## config.mk

```make
export PLATFORM = ihp-sg13g2
export DESIGN_NAME = frame_writer
export DESIGN_NICKNAME = d
export VERILOG_FILES = /design/src/rtl/frame_writer.sv
export SDC_FILE = /design/constraint.sdc
export NUM_CORES = 1
export LEC_CHECK = 0
export ABC_CLOCK_PERIOD_IN_PS = 6400
export BUFFER_PORTS_ARGS = -buffer_cell sg13g2_buf_2
export CELL_PAD_IN_SITES_DETAIL_PLACEMENT = 0
export CELL_PAD_IN_SITES_GLOBAL_PLACEMENT = 2
export CORE_ASPECT_RATIO = 0.8
export CORE_MARGIN = 25
export CORE_UTILIZATION = 41
export DETAILED_ROUTE_END_ITERATION = 8
export HOLD_SLACK_MARGIN = 0.06
export MAX_ROUTING_LAYER = Metal4
export PLACE_DENSITY = 0.95
export SYNTH_ARGS = -nofsm -noshare
export SYNTH_HDL_FRONTEND = slang
export SYNTH_SLANG_ARGS = --single-unit
```

## constraint.sdc

```tcl
create_clock -name Clk -period 6.4 [get_ports Clk]
set_clock_uncertainty 0.05 [all_clocks]
set_input_delay 0.64 -clock Clk [delete_from_list [all_inputs] [get_ports Clk]]
set_output_delay 0.64 -clock Clk [all_outputs]
set_load 0.05 [all_outputs]
```

## src/rtl/frame_writer.sv

```systemverilog
// frame_writer: rectangle / sprite blitter that writes one pixel per clock into
// the write port of an 8bpp frame buffer. A command is scanned row-major by a
// counter stage (A), registered with its clip flag and address (B) while the
// sprite ROM returns data, and then registered onto the write port.
module frame_writer #(
    parameter int         H_RES       = 640,
    parameter int         V_RES       = 480,
    parameter int         SPR_AW      = 14,
    parameter logic [7:0] TRANSPARENT = 8'hE3
) (
    input  logic              Clk,
    input  logic              Reset,
    input  logic              cmd_valid,
    output logic              cmd_ready,
    input  logic [1:0]        cmd_op,
    input  logic [9:0]        cmd_x,
    input  logic [9:0]        cmd_y,
    input  logic [9:0]        cmd_w,
    input  logic [9:0]        cmd_h,
    input  logic [7:0]        cmd_color,
    input  logic [SPR_AW-1:0] cmd_base,
    output logic [SPR_AW-1:0] spr_addr,
    input  logic [7:0]        spr_data,
    output logic [18:0]       frame_wrAddress,
    output logic [7:0]        frame_input,
    output logic              frame_we,
    output logic              done
);

    typedef enum logic [1:0] {
        S_IDLE  = 2'd0,
        S_RUN   = 2'd1,
        S_DRAIN = 2'd2,
        S_DONE  = 2'd3
    } state_t;

    localparam logic [1:0]  OP_FILL   = 2'b00;
    localparam logic [1:0]  OP_CLEAR  = 2'b01;
    localparam logic [1:0]  OP_SPRITE = 2'b10;
    localparam logic [1:0]  OP_NOP    = 2'b11;
    localparam logic [10:0] H_LIM     = 11'(H_RES);
    localparam logic [10:0] V_LIM     = 11'(V_RES);
    localparam logic [18:0] STRIDE    = 19'(H_RES);

    // Command latch and scan counters
    state_t            state_q, state_d;
    logic [1:0]        op_q, op_d;
    logic [9:0]        x_q, x_d, y_q, y_d, w_q, w_d, h_q, h_d;
    logic [7:0]        color_q, color_d;
    logic [9:0]        cx_q, cx_d, cy_q, cy_d;
    logic [SPR_AW-1:0] spr_q, spr_d;
    logic              drain_q, drain_d;

    // Stage B: pixel qualified by clipping, with its address
    logic              b_valid_q, b_valid_d;
    logic              b_sprite_q, b_sprite_d;
    logic [7:0]        b_color_q, b_color_d;
    logic [18:0]       b_addr_q, b_addr_d;

    // Output register
    logic              we_q, we_d;
    logic [18:0]       addr_q, addr_d;
    logic [7:0]        data_q, data_d;
    logic              done_q, done_d;
    logic              ready_q, ready_d;

    // Stage A arithmetic
    logic [10:0]       px, py;
    logic              clip;
    logic [9:0]        eff_x, eff_y, eff_w, eff_h;

    // Next-state logic for the scan FSM and both pipeline stages
    always_comb begin
        state_d    = state_q;
        op_d       = op_q;
        x_d        = x_q;
        y_d        = y_q;
        w_d        = w_q;
        h_d        = h_q;
        color_d    = color_q;
        cx_d       = cx_q;
        cy_d       = cy_q;
        spr_d      = spr_q;
        drain_d    = drain_q;

        // Clear screen ignores the supplied geometry and covers the frame.
        eff_x = (cmd_op == OP_CLEAR) ? 10'd0 : cmd_x;
        eff_y = (cmd_op == OP_CLEAR) ? 10'd0 : cmd_y;
        eff_w = (cmd_op == OP_CLEAR) ? 10'(H_RES) : cmd_w;
        eff_h = (cmd_op == OP_CLEAR) ? 10'(V_RES) : cmd_h;

        // 11-bit sums so a rectangle running off the right/bottom edge is
        // clipped rather than wrapping back onto the screen.
        px   = {1'b0, x_q} + {1'b0, cx_q};
        py   = {1'b0, y_q} + {1'b0, cy_q};
        clip = (px >= H_LIM) || (py >= V_LIM);

        b_valid_d  = (state_q == S_RUN) && !clip;
        b_sprite_d = (op_q == OP_SPRITE);
        b_color_d  = color_q;
        // Only unclipped addresses ever reach the port, so modulo-2^19
        // arithmetic here gives the same result as truncating afterwards.
        b_addr_d   = 19'(py) * STRIDE + 19'(px);

        // spr_data now belongs to the pixel held in stage B.
        we_d   = b_valid_q && !(b_sprite_q && (spr_data == TRANSPARENT));
        addr_d = b_valid_q ? b_addr_q : addr_q;
        data_d = b_valid_q ? (b_sprite_q ? spr_data : b_color_q) : data_q;

        case (state_q)
            S_IDLE, S_DONE: begin
                state_d = S_IDLE;
                if (cmd_valid) begin
                    op_d    = cmd_op;
                    x_d     = eff_x;
                    y_d     = eff_y;
                    w_d     = eff_w;
                    h_d     = eff_h;
                    color_d = cmd_color;
                    cx_d    = 10'd0;
                    cy_d    = 10'd0;
                    spr_d   = cmd_base;
                    if (cmd_op == OP_NOP || eff_w == 10'd0 || eff_h == 10'd0)
                        state_d = S_DONE;
                    else
                        state_d = S_RUN;
                end
            end
            S_RUN: begin
                // Sprite address advances for clipped pixels too.
                spr_d = spr_q + 1'b1;
                if (cx_q == w_q - 10'd1) begin
                    cx_d = 10'd0;
                    if (cy_q == h_q - 10'd1) begin
                        state_d = S_DRAIN;
                        drain_d = 1'b0;
                    end else begin
                        cy_d = cy_q + 10'd1;
                    end
                end else begin
                    cx_d = cx_q + 10'd1;
                end
            end
            S_DRAIN: begin
                // Two cycles let the last pixel leave stage B and the output.
                if (drain_q) state_d = S_DONE;
                else         drain_d = 1'b1;
            end
            default: state_d = S_IDLE;
        endcase

        done_d  = (state_d == S_DONE);
        ready_d = (state_d == S_IDLE) || (state_d == S_DONE);
    end

    // All state and registered outputs; reset aborts any command in flight
    always_ff @(posedge Clk) begin
        if (Reset) begin
            state_q    <= S_IDLE;
            op_q       <= OP_FILL;
            x_q        <= '0;
            y_q        <= '0;
            w_q        <= '0;
            h_q        <= '0;
            color_q    <= '0;
            cx_q       <= '0;
            cy_q       <= '0;
            spr_q      <= '0;
            drain_q    <= 1'b0;
            b_valid_q  <= 1'b0;
            b_sprite_q <= 1'b0;
            b_color_q  <= '0;
            b_addr_q   <= '0;
            we_q       <= 1'b0;
            addr_q     <= '0;
            data_q     <= '0;
            done_q     <= 1'b0;
            ready_q    <= 1'b1;
        end else begin
            state_q    <= state_d;
            op_q       <= op_d;
            x_q        <= x_d;
            y_q        <= y_d;
            w_q        <= w_d;
            h_q        <= h_d;
            color_q    <= color_d;
            cx_q       <= cx_d;
            cy_q       <= cy_d;
            spr_q      <= spr_d;
            drain_q    <= drain_d;
            b_valid_q  <= b_valid_d;
            b_sprite_q <= b_sprite_d;
            b_color_q  <= b_color_d;
            b_addr_q   <= b_addr_d;
            we_q       <= we_d;
            addr_q     <= addr_d;
            data_q     <= data_d;
            done_q     <= done_d;
            ready_q    <= ready_d;
        end
    end

    assign cmd_ready       = ready_q;
    assign spr_addr        = spr_q;
    assign frame_wrAddress = addr_q;
    assign frame_input     = data_q;
    assign frame_we        = we_q;
    assign done            = done_q;

endmodule

```

# == After elaboration in Yosys (flattened, before gate mapping) ==
# Index checks and enable logic that the tools add are counted.
# W data, S select, Z words.
# word_totals
ramBits,0
wordCells,87
register_bits,146
memories,0
latch_bits,0
inputBits,75
rom_bits,0
output_inout_bits,44
# classes
n_mul,1
n_shift,0
n_mux,22
reduce_logical,20
add_sub_neg,8
magnitude_cmp,2
bitwise,0
div_mod_pow,0
eq_ne,14
# ops
cell,n
$mux W10,8
$pmux W10 S2,2
$pmux W14 S2,1
$add A10 B10 Y11,2
$add A10 B1 Y10 const B,2
$eq A10 B10 Y1,2
$logic_not A10 Y1,2
$sub A10 B1 Y10 const B,2
$add A19 B11 Y19,1
$add A14 B1 Y14 const B,1
$mux W14,1
$mul A11 B3 Y12 const B,1
$ge A11 B10 Y1 const B,1
$ge A11 B9 Y1 const B,1
$eq A2 B2 Y1 const B,5
$mux W2,5
$eq A8 B8 Y1 const B,1
$mux W8,1
$pmux W2 S3,1
$eq A2 B1 Y1 const B,2
$logic_not A2 Y1,2
$logic_or A1 B1 Y1,4
$ne A2 B1 Y1 const B,2
$ne A2 B2 Y1 const B,2
other kinds (9),15

# == Logic depth before layout (Yosys ltp) ==
# Gate-level depths: netlist of the first run.
# logic_depth
ltp_word,10
ltp_mapped,17

# == Least setup slack after synthesis of the first run ==
# Ideal clock, no wire load.
# synth_timing
kind,register to register
from,register cy_q[1]
to,register b_addr_q[18]
setup_ns,0.122
path_stages_with_launch,18
path_slack_ns,4.011
arrival_ns,2.217
synth_period_minus_slack_ns,2.389
cell_sequence,dfrbpq_1 > buf_16 > a22oi_1 > buf_8 > or3_1 > buf_4 > a21o_1 > buf_4 > a21o_1 > buf_2 > a221oi_1 > o21ai_1 > a221oi_1 > xor2_1 > and4_2 > a21oi_2 > o21ai_1 > mux2_1
# synth_via
elab_chain_cells,3
# synth_rtl
item,line,text
from (decl),50,"logic [9:0] cx_q, cx_d, cy_q, cy_d;"
from (signal assigned),188,cy_q <= cy_d;
$add A10 B10 Y11,95,"py = {1'b0, y_q} + {1'b0, cy_q};"
$mul A11 B3 Y12,103,b_addr_d = 19'(py) * STRIDE + 19'(px);
$add A19 B11 Y19,103,
to (signal assigned),194,b_addr_q <= b_addr_d;
to (decl),58,"logic [18:0] b_addr_q, b_addr_d;"
# No other way between the ends.
# A chain may end at the register's enable or synchronous reset.

# == Worst setup path after layout of the first run ==
# Same ends and word-level chain as after synthesis.

==> run summary, run 1 <==
Run status
* outcome: finished, violations left
* failing checks: max-fanout violations

STA
* # setup viols final: 0
* clock period minus worst slack: 2.871 ns
* setup repair after global routing missed its margin: false
* relative slew slack: 0.7934
* number of max-fanout violations in the final report: 1
* period utilisation layout: 0.4486
* number of pins exceeding their max-slew limit in the final report: 0
* FMAX: 0.3483 GHz
* Hold Fails Final Rpt: 0
* slew at the pin closest to its max-slew limit: 0.5181 ns
* post-route setup TNS: 0 ns

Final layout
* share of post-route cells with drive strength above 1: 0.1184
* NumNets Final: 1,608
* fin area: 0.02094 mm²
* area grow syn2layout: 17.40%
* antenna fix cells: 0

Placement
* placed wire-length estimate after detailed placement: 28.66 mm
* Placed Instance Area: 0.01936 mm²
* IO Port Bufs: 118
* final weighted congestion in routability-driven placement: 0.6617

Synth
* Avg Inst Size Synth: 14.26 µm²
* cell taking the most area after synthesis: dfrbpq_1
* leading post-synthesis cells by cell area: dfrbpq_1, nand2_1, a21oi_1
* register area share after synthesis: 0.4010
* number of distinct library cell variants in the gate-level netlist after synthesis: 42
* flip-flop cell with the highest count after synthesis: dfrbpq_1
* warning count from the yosys run: 1
* Commonest cells post-synth: nand2_1, dfrbpq_1, nor2_1
* Seq cells post-synth: 146
* Syn Std Cell Area: 0.01784 mm²
* number of cells produced by synthesis: 1,251
* fraction of post-synthesis cell area in the top cell type by area: 0.4010
* most repeated cell in the gate-level netlist after synthesis: nand2_1

Setup path
* endpoint kind of the worst setup timing path: flip-flop
* Worst Setup Path Type: flip-flop to flip-flop
* arrival time reported for the critical path endpoint: 3.07 ns
* Max FO, Critical Path: 8
* reg-to-reg critical path startpoint: cy_q[1]
* category of the worst setup path launch point: flip-flop
* Critical R2R Capture: b_addr_q[18]
* required time of the critical path: 6.60 ns
* cells on worst reg2reg path: 13
* setup slack of the most critical reg-to-reg path: 3.53 ns

Power and ir drop
* leakage power of the design: 1416 nW
* peak supply drop: 4.632 mV
* cell area power density: 127.8 mW/mm²

Clock network
* setup fix buffers added after clock tree synthesis: 0
* clock root buffer: buf_8
* Hold-fix buffers, CTS: 0
* largest buffer count on any clock path: 3
* total number of clock tree sinks: 146
* clock buffers created by TritonCTS: 49
* depth of the CTS H-tree: 5
* number of instances resized during post-cts repair: 0
* clock-pin transition on the worst setup and hold timing paths: 0.03 ns
* worst skew pair latency: 0.37 ns
* CTS tree: done

Route
* Residual DRC: 0
* routed length on Metal2: 18.11 mm
* number of antenna-violating nets in the routed design: 0
* Metal4 WL: 374 µm
* TritonRoute pass-1 iters: 4
* via density per instance: 5.712
* Metal3 routed WL: 17.59 mm
* Starting DRT DRC Count: 356
* drt total wl: 36.07 mm
* overall via count from detail_route: 8,825
* Routed WL per cell: 23.35 µm

Hold path
* Min-Delay Endpoint: b_sprite_q
* class of the most critical hold timing path: flip-flop to flip-flop
* hold path depth: 1
* hold_sp: op_q[0]

Die
* Die Outline Area: 0.06700 mm²
* Die Span Y: 236.6 µm
* Row Count: 48
* core region area: 0.04215 mm²
* Starting Density: 0.4232
* # IOs: 119
* Tapcells: 0
* Chip Width: 283.2 µm

Global route
* first-pass GRT wire length: 57.54 mm
* leftover overflow at the end of global routing: 0
* Global Route Usage Sum: 0.09904
* initial antenna violation count: 0
* pin count of the biggest net entering global routing: 17
* via count of the first global-routing pass: 9,281

Run
* total of max-cap violations: 0

-- registers in the layout (all words and copies together), names as in the netlist, 2 cells and up --
signal and cells:
b_color_q 8, cx_q 10, b_addr_q 19, frame_input 8
b_color_d 8, spr_addr 14, x_q 10, op_q 2
y_q 10, cy_q 10, frame_wrAddress 19, h_q 10
state_q 2, w_q 10
-- worst max-delay path, stage by stage, from the launching register on --
cell	delay (ns)
dfrbpq_1	0.28
a22oi_1	0.13
buf_1	0.17
nor3_2	0.18
o21ai_1	0.21
a221oi_1	0.43
and2_1	0.29
nor2_2	0.07
a221oi_1	0.17
xor2_1	0.18
and4_2	0.23
a21oi_2	0.07
o21ai_1	0.10
mux2_1	0.18
-- layout by cell type, fill, tap and decap left out, types with 11 or more instances in the layout --
master and count:
a21o_1 18, a21oi_1 128, a221oi_1 22, a22oi_1 35, and2_1 23, buf_1 89, buf_16 16, buf_2 118
buf_8 33, dfrbpq_1 146, inv_1 40, mux2_1 19, nand2_1 164, nand2b_1 18, nand3_1 66, nand3b_1 14
nor2_1 137, nor2b_1 20, nor3_1 57, nor4_1 15, o21ai_1 83, or2_1 11, tiehi 146, xnor2_1 52
xor2_1 31
-- through the flow --
stage,setup WS [ns],util,cells,hold slack [ns],power (W)
after detailed placement,3.519,0.4594,1482,0.2041,0.001600
final,3.529,0.4969,1545,0.2058,0.002677
after global routing,3.279,0.4969,1545,0.2261,0.002774
after floorplan,4.011,-,1396,0.1853,0.001529
after global placement,3.620,0.4594,1482,0.2029,0.001597
after CTS,3.524,0.4969,1545,0.2110,0.002694
-- worst max-delay path by stage --
stage          startpoint            to  slack, ns  cells after the start
2_1_floorplan     cy_q[1]  b_addr_q[18]       4.01                     17
6_report          cy_q[1]  b_addr_q[18]       3.53                     13
5_1_grt           cy_q[1]  b_addr_q[18]       3.28                     13
4_1_cts           cy_q[1]  b_addr_q[18]       3.52                     13
3_3_place_gp      cy_q[1]  b_addr_q[18]       3.62                     14
3_5_place_dp      cy_q[1]  b_addr_q[18]       3.52                     13
-- kinds of logic after synthesis --
family,count (synthesis),synth area share
AND/OR/NAND/NOR,564,0.2696
AO/OA/AOI/OAI,287,0.1601
buffers and inverters,149,0.07873
flip-flops,146,0.4010
XOR/XNOR,83,0.06754
multiplexers,21,0.02258
other,1,0.0004069
-- layer usage --
metal	up-vias	track usage	part of all wire
Metal4	0	0	0.010
Metal1	4822	-	-
Metal5	-	-	0
Metal3	86	0.1277	0.49
Metal2	3917	0.1611	0.50
-- final cells by class --
cell class	count	area, µm²
multi-input combinational	955	9275
inverter	28	159.7
clock inverter	14	76.20
clock buffer	49	1504
fill	2531	21210
sequential	146	7152
tie	146	1060
timing repair buffer	207	1716
-- power by group --
part | internal (W) | switching, W
Combinational | 0.0000992 | 0.000167
Sequential | 0.00130 | 0.0000279
Clock | 0.000747 | 0.000337
Total | 0.00214 | 0.000532
Note: power is estimated with default switching activity, not from simulation.
==> run 2: changes to the inputs <==
ABC_CLOCK_PERIOD_IN_PS = 2900   (was 6400)
CORE_UTILIZATION = 38   (was 41)
PLACE_DENSITY = 0.94   (was 0.95)
clock period = 2.9 ns   (was 6.4 ns; I/O delays follow)
==> run 2 against run 1 <==
Net effect:
- the run still ends with max-fanout violations unresolved
- maximum frequency increased by 5.4%
- via count is 3.0% higher
- wire length up 4.5%
- cell count is 3.2% higher
- die area rose by 6.3%
- setup slack worse by 3.4 ns
- first-iteration DRC count rose by 43%
- critical endpoint unchanged
- highest routed layer unchanged
==> run summary, run 2 (synthesized netlist as in run 1, its figures left out) <==
Clock network
* clock buffers created by TritonCTS: 49, unchanged
* clock root buffer: buf_8, unchanged
* depth of the CTS H-tree: 5, unchanged
* number of instances resized during post-cts repair: 0, unchanged
* CTS tree: done, unchanged
* clock-pin transition on the worst setup and hold timing paths: 0.03 ns, about the same
* total number of clock tree sinks: 146, unchanged
* worst skew pair latency: 0.38 ns, was 0.37 ns
* largest buffer count on any clock path: 3, unchanged

Die
* core region area: 0.04563 mm², was 0.04215 mm²
* Die Span Y: 243.8 µm, was 236.6 µm
* # IOs: 119, unchanged
* Tapcells: 0, unchanged
* Row Count: 50, was 48
* Starting Density: 0.3909, was 0.4232
* Die Outline Area: 0.07125 mm², was 0.06700 mm²
* Chip Width: 292.2 µm, was 283.2 µm

Final layout
* commonest cells after routing, fill and taps aside: nand2_1, dfrbpq_1, tiehi, unchanged
* most common library cell in the layout ignoring fill and taps: nand2_1, unchanged
* area grow syn2layout: 21.52%, was 17.40%
* fill cell total of the finished layout: 2,781, was 2,531
* NumNets Final: 1,657, was 1,608
* antenna fix cells: 0, unchanged
* area used by sequential logic in the layout: 0.007152 mm², unchanged
* area used by multi-input combinational logic: 0.009275 mm², unchanged
* share of post-route cells with drive strength above 1: 0.1173, was 0.1184
* Final Instance Count excl. Fillers: 1,594, was 1,545

Global route
* pin count of the biggest net entering global routing: 17, unchanged
* initial antenna violation count: 0, unchanged
* via count of the first global-routing pass: 9,383, was 9,281
* Global Route Usage Sum: 0.09641, was 0.09904
* leftover overflow at the end of global routing: 0, unchanged
* first-pass GRT wire length: 59.30 mm, was 57.54 mm

STA
* period utilisation layout: 0.9394, was 0.4486
* Hold Fails Final Rpt: 0, unchanged
* clock period minus worst slack: 2.724 ns, was 2.871 ns
* number of max-fanout violations in the final report: 1, unchanged
* slew at the pin closest to its max-slew limit: 0.4431 ns, was 0.5181 ns
* # setup viols final: 0, unchanged
* relative slew slack: 0.8233, was 0.7934
* number of pins exceeding their max-slew limit in the final report: 0, unchanged
* post-route setup slack: 0.1757 ns, was 3.529 ns
* worst hold slack: 0.08296 ns, was 0.2058 ns
* setup repair after global routing missed its margin: false, unchanged
* post-route setup TNS: 0 ns, unchanged
* FMAX: 0.3671 GHz, was 0.3483 GHz

Run
* total of max-cap violations: 0, unchanged

Route
* Routed WL per cell: 23.66 µm, was 23.35 µm
* via density per instance: 5.705, was 5.712
* Residual DRC: 0, unchanged
* TritonRoute pass-1 iters: 7, was 4
* number of antenna-violating nets in the routed design: 0, unchanged
* overall via count from detail_route: 9,094, was 8,825
* Starting DRT DRC Count: 508, was 356
* drt total wl: 37.71 mm, was 36.07 mm

Placement
* placed insts: 1,485, was 1,482
* final weighted congestion in routability-driven placement: 0.6602, was 0.6617
* dpl ws: 0.1260 ns, was 3.519 ns
* placed wire-length estimate after detailed placement: 29.57 mm, was 28.66 mm
* IO Port Bufs: 118, unchanged

Setup path
* setup slack of the most critical reg-to-reg path: 0.18 ns, was 3.53 ns
* Max FO, Critical Path: 8, unchanged
* Critical R2R Capture: b_addr_q[18], unchanged
* category of the worst setup path launch point: flip-flop, unchanged
* Worst Setup Path Type: flip-flop to flip-flop, unchanged
* arrival time reported for the critical path endpoint: 2.93 ns, was 3.07 ns
* cells on worst reg2reg path: 13, unchanged
* required time of the critical path: 3.10 ns, was 6.60 ns
* endpoint kind of the worst setup timing path: flip-flop, unchanged
* Worst setup startpoint: cy_q[1], unchanged
* reg-to-reg critical path startpoint: cy_q[1], unchanged

Run status
* outcome: finished, violations left, unchanged
* failing checks: max-fanout violations, unchanged

Power and ir drop
* cell area power density: 275.1 mW/mm², was 127.8 mW/mm²
* PnR Total Power: 0.005964 W, was 0.002677 W
* leakage power of the design: 1599 nW, was 1416 nW
* peak supply drop: 6.020 mV, was 4.632 mV

Hold path
* hold path depth: 2, was 1
* Min-Delay Endpoint: x_q[2], was b_sprite_q
* class of the most critical hold timing path: input pin to flip-flop, was flip-flop to flip-flop
* hold_sp: Reset, was op_q[0]

==> run 2: changes by cell type in the layout (fill, tap and decap cells not counted), sizes merged <==
cell | previous run | this run
dlygate4sd3 | 0 | 41
buf | 256 | 264
==> run 2: what timing repair did <==
action | 4_1_cts | 5_1_grt
endpoints found under the hold margin | 40 | 1
setup buffers | 0 | 5
hold buffers | 40 | 1
setup endpoints to repair | 0 | 1
==> run 2: where the power goes <==
group	total, W	internal, W	switching (W)
Combinational	0.000630	0.000250	0.000380
Sequential	0.00292	0.00286	0.0000617
Clock	0.00241	0.00165	0.000759
Total	0.00596	0.00476	0.00120
==> run 2: metrics by stage <==
step                instance area, µm²    util
global placement                 19390  0.4249
global route                     21680  0.4751
finish                           21680  0.4751
floorplan                        18890       -
detailed placement               19390  0.4249
CTS                              21620  0.4738
==> run 2: worst max path at each step <==
stage               cells after the start            to  slack (ns)
global route                           13  b_addr_q[18]        0.02
finish                                 13  b_addr_q[18]        0.18
floorplan                              17  b_addr_q[18]        0.51
global placement                       12  b_addr_q[18]        0.25
detailed placement                     12  b_addr_q[18]        0.13
CTS                                    12  b_addr_q[18]        0.13
==> run 2: per-layer routing <==
metal | routed length (µm) | part of all wire | GRT usage | vias to the layer above
Metal3 | 18300 | 0.49 | 0.1220 | 126
Metal5 | 0 | 0 | - | -
Metal1 | - | - | - | 4919
Metal2 | 18650 | 0.49 | 0.1597 | 4049
Metal4 | 756 | 0.020 | 0.0001225 | 0
==> run 2: final cells by class <==
cell class,instances,area share
tie cells,146,0.04888
multi-input cells,955,0.4279
flip-flops and latches,146,0.3299
inverters,28,0.007365
repair buffers,256,0.1131
clock inverters,14,0.003515
clock buffers,49,0.06938
==> run 2: critical path: stages, from the launching register on <==
cell and delay [ns]:
dfrbpq_1 0.28, a22oi_1 0.21, buf_1 0.16, nand2_1 0.09, a21oi_1 0.09, nor4_2 0.34, xor2_1 0.23, nand4_1 0.18
a221oi_1 0.19, xor2_1 0.19, and4_2 0.24, a21oi_2 0.07, o21ai_1 0.11, mux2_1 0.18
==> run 3: changes to the inputs <==
ABC_AREA = 1   (was unset)
BUFFER_PORTS_ARGS = -buffer_cell sg13g2_buf_1   (was -buffer_cell sg13g2_buf_2)
CORE_UTILIZATION = 37   (was 38)
==> run 3 against run 2 <==
Net effect:
- the flow still finishes with violations (max-fanout violations)
- clock power about the same
- non-clock buffer count down 57
- synthesized cell count decreased by 17%
- wire length fell by 19%
- cell count decreased by 13%
- register-to-register slack better by 0.32 ns
- largest cell class is now registers
==> run summary, run 3 <==
Setup path
* required time of the critical path: 3.08 ns, was 3.10 ns
* Max FO, Critical Path: 8, unchanged
* Crit path max-delay family: simple AND/OR/NAND/NOR gates, unchanged
* dominant cell type by count on the critical path: inv_1, was xor2_1
* Crit path largest cell delay: 0.21 ns, was 0.34 ns
* Worst path slowest cell: dfrbpq_1, was nor4_2
* category of the worst setup path launch point: flip-flop, unchanged
* crit-path cells: nor3_1 -> inv_1 -> nor2_1 -> inv_1 -> nor2_1 -> inv_1 -> nor2_1 -> inv_1 -> nor3_1 -> a22oi_1 -> nand2_1 -> nand4_1 -> nand2_1 -> nand2_1 -> inv_1 -> nand2_2 -> inv_1 -> buf_1 -> nor2_1 -> nor3_1, was a22oi_1 -> buf_1 -> nand2_1 -> a21oi_1 -> nor4_2 -> xor2_1 -> nand4_1 -> a221oi_1 -> xor2_1 -> and4_2 -> a21oi_2 -> o21ai_1 -> mux2_1
* Worst Setup Path Type: flip-flop to flip-flop, unchanged
* endpoint kind of the worst setup timing path: flip-flop, unchanged
* arrival time reported for the critical path endpoint: 2.58 ns, was 2.93 ns
* Crit path buffers/inverters: 7, was 1

Die
* Chip Width: 274.5 µm, was 292.2 µm
* Tapcells: 0, unchanged
* # IOs: 119, unchanged
* Die Span Y: 229.6 µm, was 243.8 µm
* Die Outline Area: 0.06301 mm², was 0.07125 mm²
* core region area: 0.03974 mm², was 0.04563 mm²
* Starting Density: 0.3753, was 0.3909
* Row Count: 47, was 50

Synth
* warning count from the yosys run: 1, unchanged
* most repeated cell in the gate-level netlist after synthesis: dfrbpq_1, was nand2_1
* cell taking the most area after synthesis: dfrbpq_1, unchanged
* number of cells produced by synthesis: 1,037, was 1,251
* Avg Inst Size Synth: 14.38 µm², was 14.26 µm²
* register area share after synthesis: 0.4796, was 0.4010
* Syn Std Cell Area: 0.01491 mm², was 0.01784 mm²
* flip-flop cell with the highest count after synthesis: dfrbpq_1, unchanged
* fraction of post-synthesis cell area in the top cell type by area: 0.4796, was 0.4010
* leading post-synthesis cells by cell area: dfrbpq_1, a21oi_1, nand2_1, was dfrbpq_1, nand2_1, a21oi_1
* Seq cells post-synth: 146, unchanged
* Commonest cells post-synth: dfrbpq_1, a21oi_1, inv_1, was nand2_1, dfrbpq_1, nor2_1
* number of distinct library cell variants in the gate-level netlist after synthesis: 34, was 42

Clock network
* number of instances resized during post-cts repair: 0, unchanged
* worst skew pair latency: 0.37 ns, was 0.38 ns
* CTS tree: done, unchanged
* total number of clock tree sinks: 146, unchanged
* clock buffers created by TritonCTS: 49, unchanged
* clock root buffer: buf_8, unchanged
* largest buffer count on any clock path: 3, unchanged
* setup fix buffers added after clock tree synthesis: 0, unchanged
* clock-pin transition on the worst setup and hold timing paths: 0.03 ns, about the same
* depth of the CTS H-tree: 5, unchanged
* Hold-fix buffers, CTS: 20, was 40

Final layout
* commonest cells after routing, fill and taps aside: buf_1, dfrbpq_1, tiehi, was nand2_1, dfrbpq_1, tiehi
* most common library cell in the layout ignoring fill and taps: buf_1, was nand2_1
* area grow syn2layout: 25.58%, was 21.52%
* NumNets Final: 1,452, was 1,657
* share of post-route cells with drive strength above 1: 0.06479, was 0.1173
* fill cell total of the finished layout: 2,399, was 2,781
* antenna fix cells: 0, unchanged
* final core utilization: 0.4713, was 0.4751
* fin area: 0.01873 mm², was 0.02168 mm²

STA
* period utilisation layout: 0.8276, was 0.9394
* clock period minus worst slack: 2.400 ns, was 2.724 ns
* post-route setup TNS: 0 ns, unchanged
* # setup viols final: 0, unchanged
* number of max-fanout violations in the final report: 1, unchanged
* setup repair after global routing missed its margin: false, unchanged
* worst hold slack: 0.07469 ns, was 0.08296 ns
* relative slew slack: 0.8412, was 0.8233
* number of pins exceeding their max-slew limit in the final report: 0, unchanged
* FMAX: 0.4166 GHz, was 0.3671 GHz
* Hold Fails Final Rpt: 0, unchanged
* slew at the pin closest to its max-slew limit: 0.3982 ns, was 0.4431 ns

Hold path
* class of the most critical hold timing path: input pin to flip-flop, unchanged

Placement
* IO Port Bufs: 118, unchanged
* placed wire-length estimate after detailed placement: 23.97 mm, was 29.57 mm
* Placed Instance Area: 0.01681 mm², was 0.01939 mm²
* final weighted congestion in routability-driven placement: 0.6470, was 0.6602

Route
* Routed WL per cell: 21.87 µm, was 23.66 µm
* via density per instance: 5.256, was 5.705
* number of antenna-violating nets in the routed design: 0, unchanged
* drt total wl: 30.38 mm, was 37.71 mm
* Residual DRC: 0, unchanged
* overall via count from detail_route: 7,300, was 9,094
* Starting DRT DRC Count: 274, was 508
* TritonRoute pass-1 iters: 4, was 7

Global route
* leftover overflow at the end of global routing: 0, unchanged
* pin count of the biggest net entering global routing: 17, unchanged
* Metal4 GRT Util: 0.0006237, was 0.0001225
* via count of the first global-routing pass: 7,630, was 9,383
* initial antenna violation count: 0, unchanged
* Global Route Metal2 Usage: 0.1518, was 0.1597
* busiest layer in global routing: Metal2, unchanged
* first-pass GRT wire length: 47.99 mm, was 59.30 mm
* Global Route Usage Sum: 0.08954, was 0.09641
* Metal3 Resource Use GR: 0.1100, was 0.1220

Run status
* outcome: finished, violations left, unchanged
* failing checks: max-fanout violations, unchanged

Power and ir drop
* cell area power density: 342.1 mW/mm², was 275.1 mW/mm²
* peak supply drop: 5.828 mV, was 6.020 mV
* leakage power of the design: 1402 nW, was 1599 nW

Run
* total of max-cap violations: 0, unchanged

-- run 3: cell types whose count changed after synthesis, sizes merged, moves of 10 or more --
cell,delta
nor2,-25
mux2,-19
a221oi,-20
nor3,+10
inv,+92
buf,-66
or2,-10
a22oi,-29
nor4,-12
nand3b,-13
and2,-19
nand2,-26
xor2,-11
nand3,-29
-- run 3: final timing paths --
check,slack (ns),to,cells after the start,start
min reg2reg,0.22,b_color_q[3],2,b_color_d[3]
max reg2reg,0.50,cy_q[4],20,w_q[0]
max,0.50,cy_q[4],20,w_q[0]
min,0.07,y_q[7],3,cmd_y[7]
-- run 3: cells by family (layout without fill, tap and decap cells) --
kind of cell / after synthesis / in the layout / share of synthesized area
compound gates: 227 / 227 / 0.1433
xor+xnor: 66 / 66 / 0.06423
buf+inv: 175 / 382 / 0.07421
flops: 146 / 146 / 0.4796
mux: 1 / 1 / 0.001217
other cells: 1 / 146 / 0.0004866
simple gates: 421 / 421 / 0.2370
-- run 3: layer usage --
| layer | part of all wire | wire length (µm) | vias to the layer above |
|---|---|---|---|
| Metal5 | 0 | 0 | - |
| Metal3 | 0.47 | 14170 | 90 |
| Metal2 | 0.51 | 15620 | 3187 |
| Metal4 | 0.020 | 593 | 0 |
| Metal1 | - | - | 4023 |
-- run 3: stage by stage --
stage	std cells	power, W	setup slack (ns)
after global routing	1389	0.006684	0.1398
after CTS	1388	0.006456	0.4721
final	1389	0.006408	0.4999
after detailed placement	1305	0.004029	0.4917
after floorplan	1182	0.003805	0.7489
after global placement	1305	0.004014	0.5915
-- run 3: worst min-delay path: cells and delay by family --
| family | cells | cell delay, ns |
|---|---|---|
| buffers and inverters | 1 | 0.05 |
| AO/OA/AOI/OAI | 1 | 0.07 |
| AND/OR/NAND/NOR | 1 | 0.04 |
-- run 3: final cells by class --
type / instances / area (µm²) / area share
Timing Repair Buffer: 199 / 1635 / 0.08728
Tie cell: 146 / 1060 / 0.05657
Multi-Input combinational cell: 715 / 6648 / 0.3549
Inverter: 120 / 655.0 / 0.03497
Clock buffer: 49 / 1504 / 0.08031
Sequential cell: 146 / 7152 / 0.3819
Clock inverter: 14 / 76.20 / 0.004069
-- run 3: power breakdown --
part / switching (W) / internal [W]
Sequential: 0.0000817 / 0.00300
Clock: 0.000736 / 0.00165
Combinational: 0.000595 / 0.000342
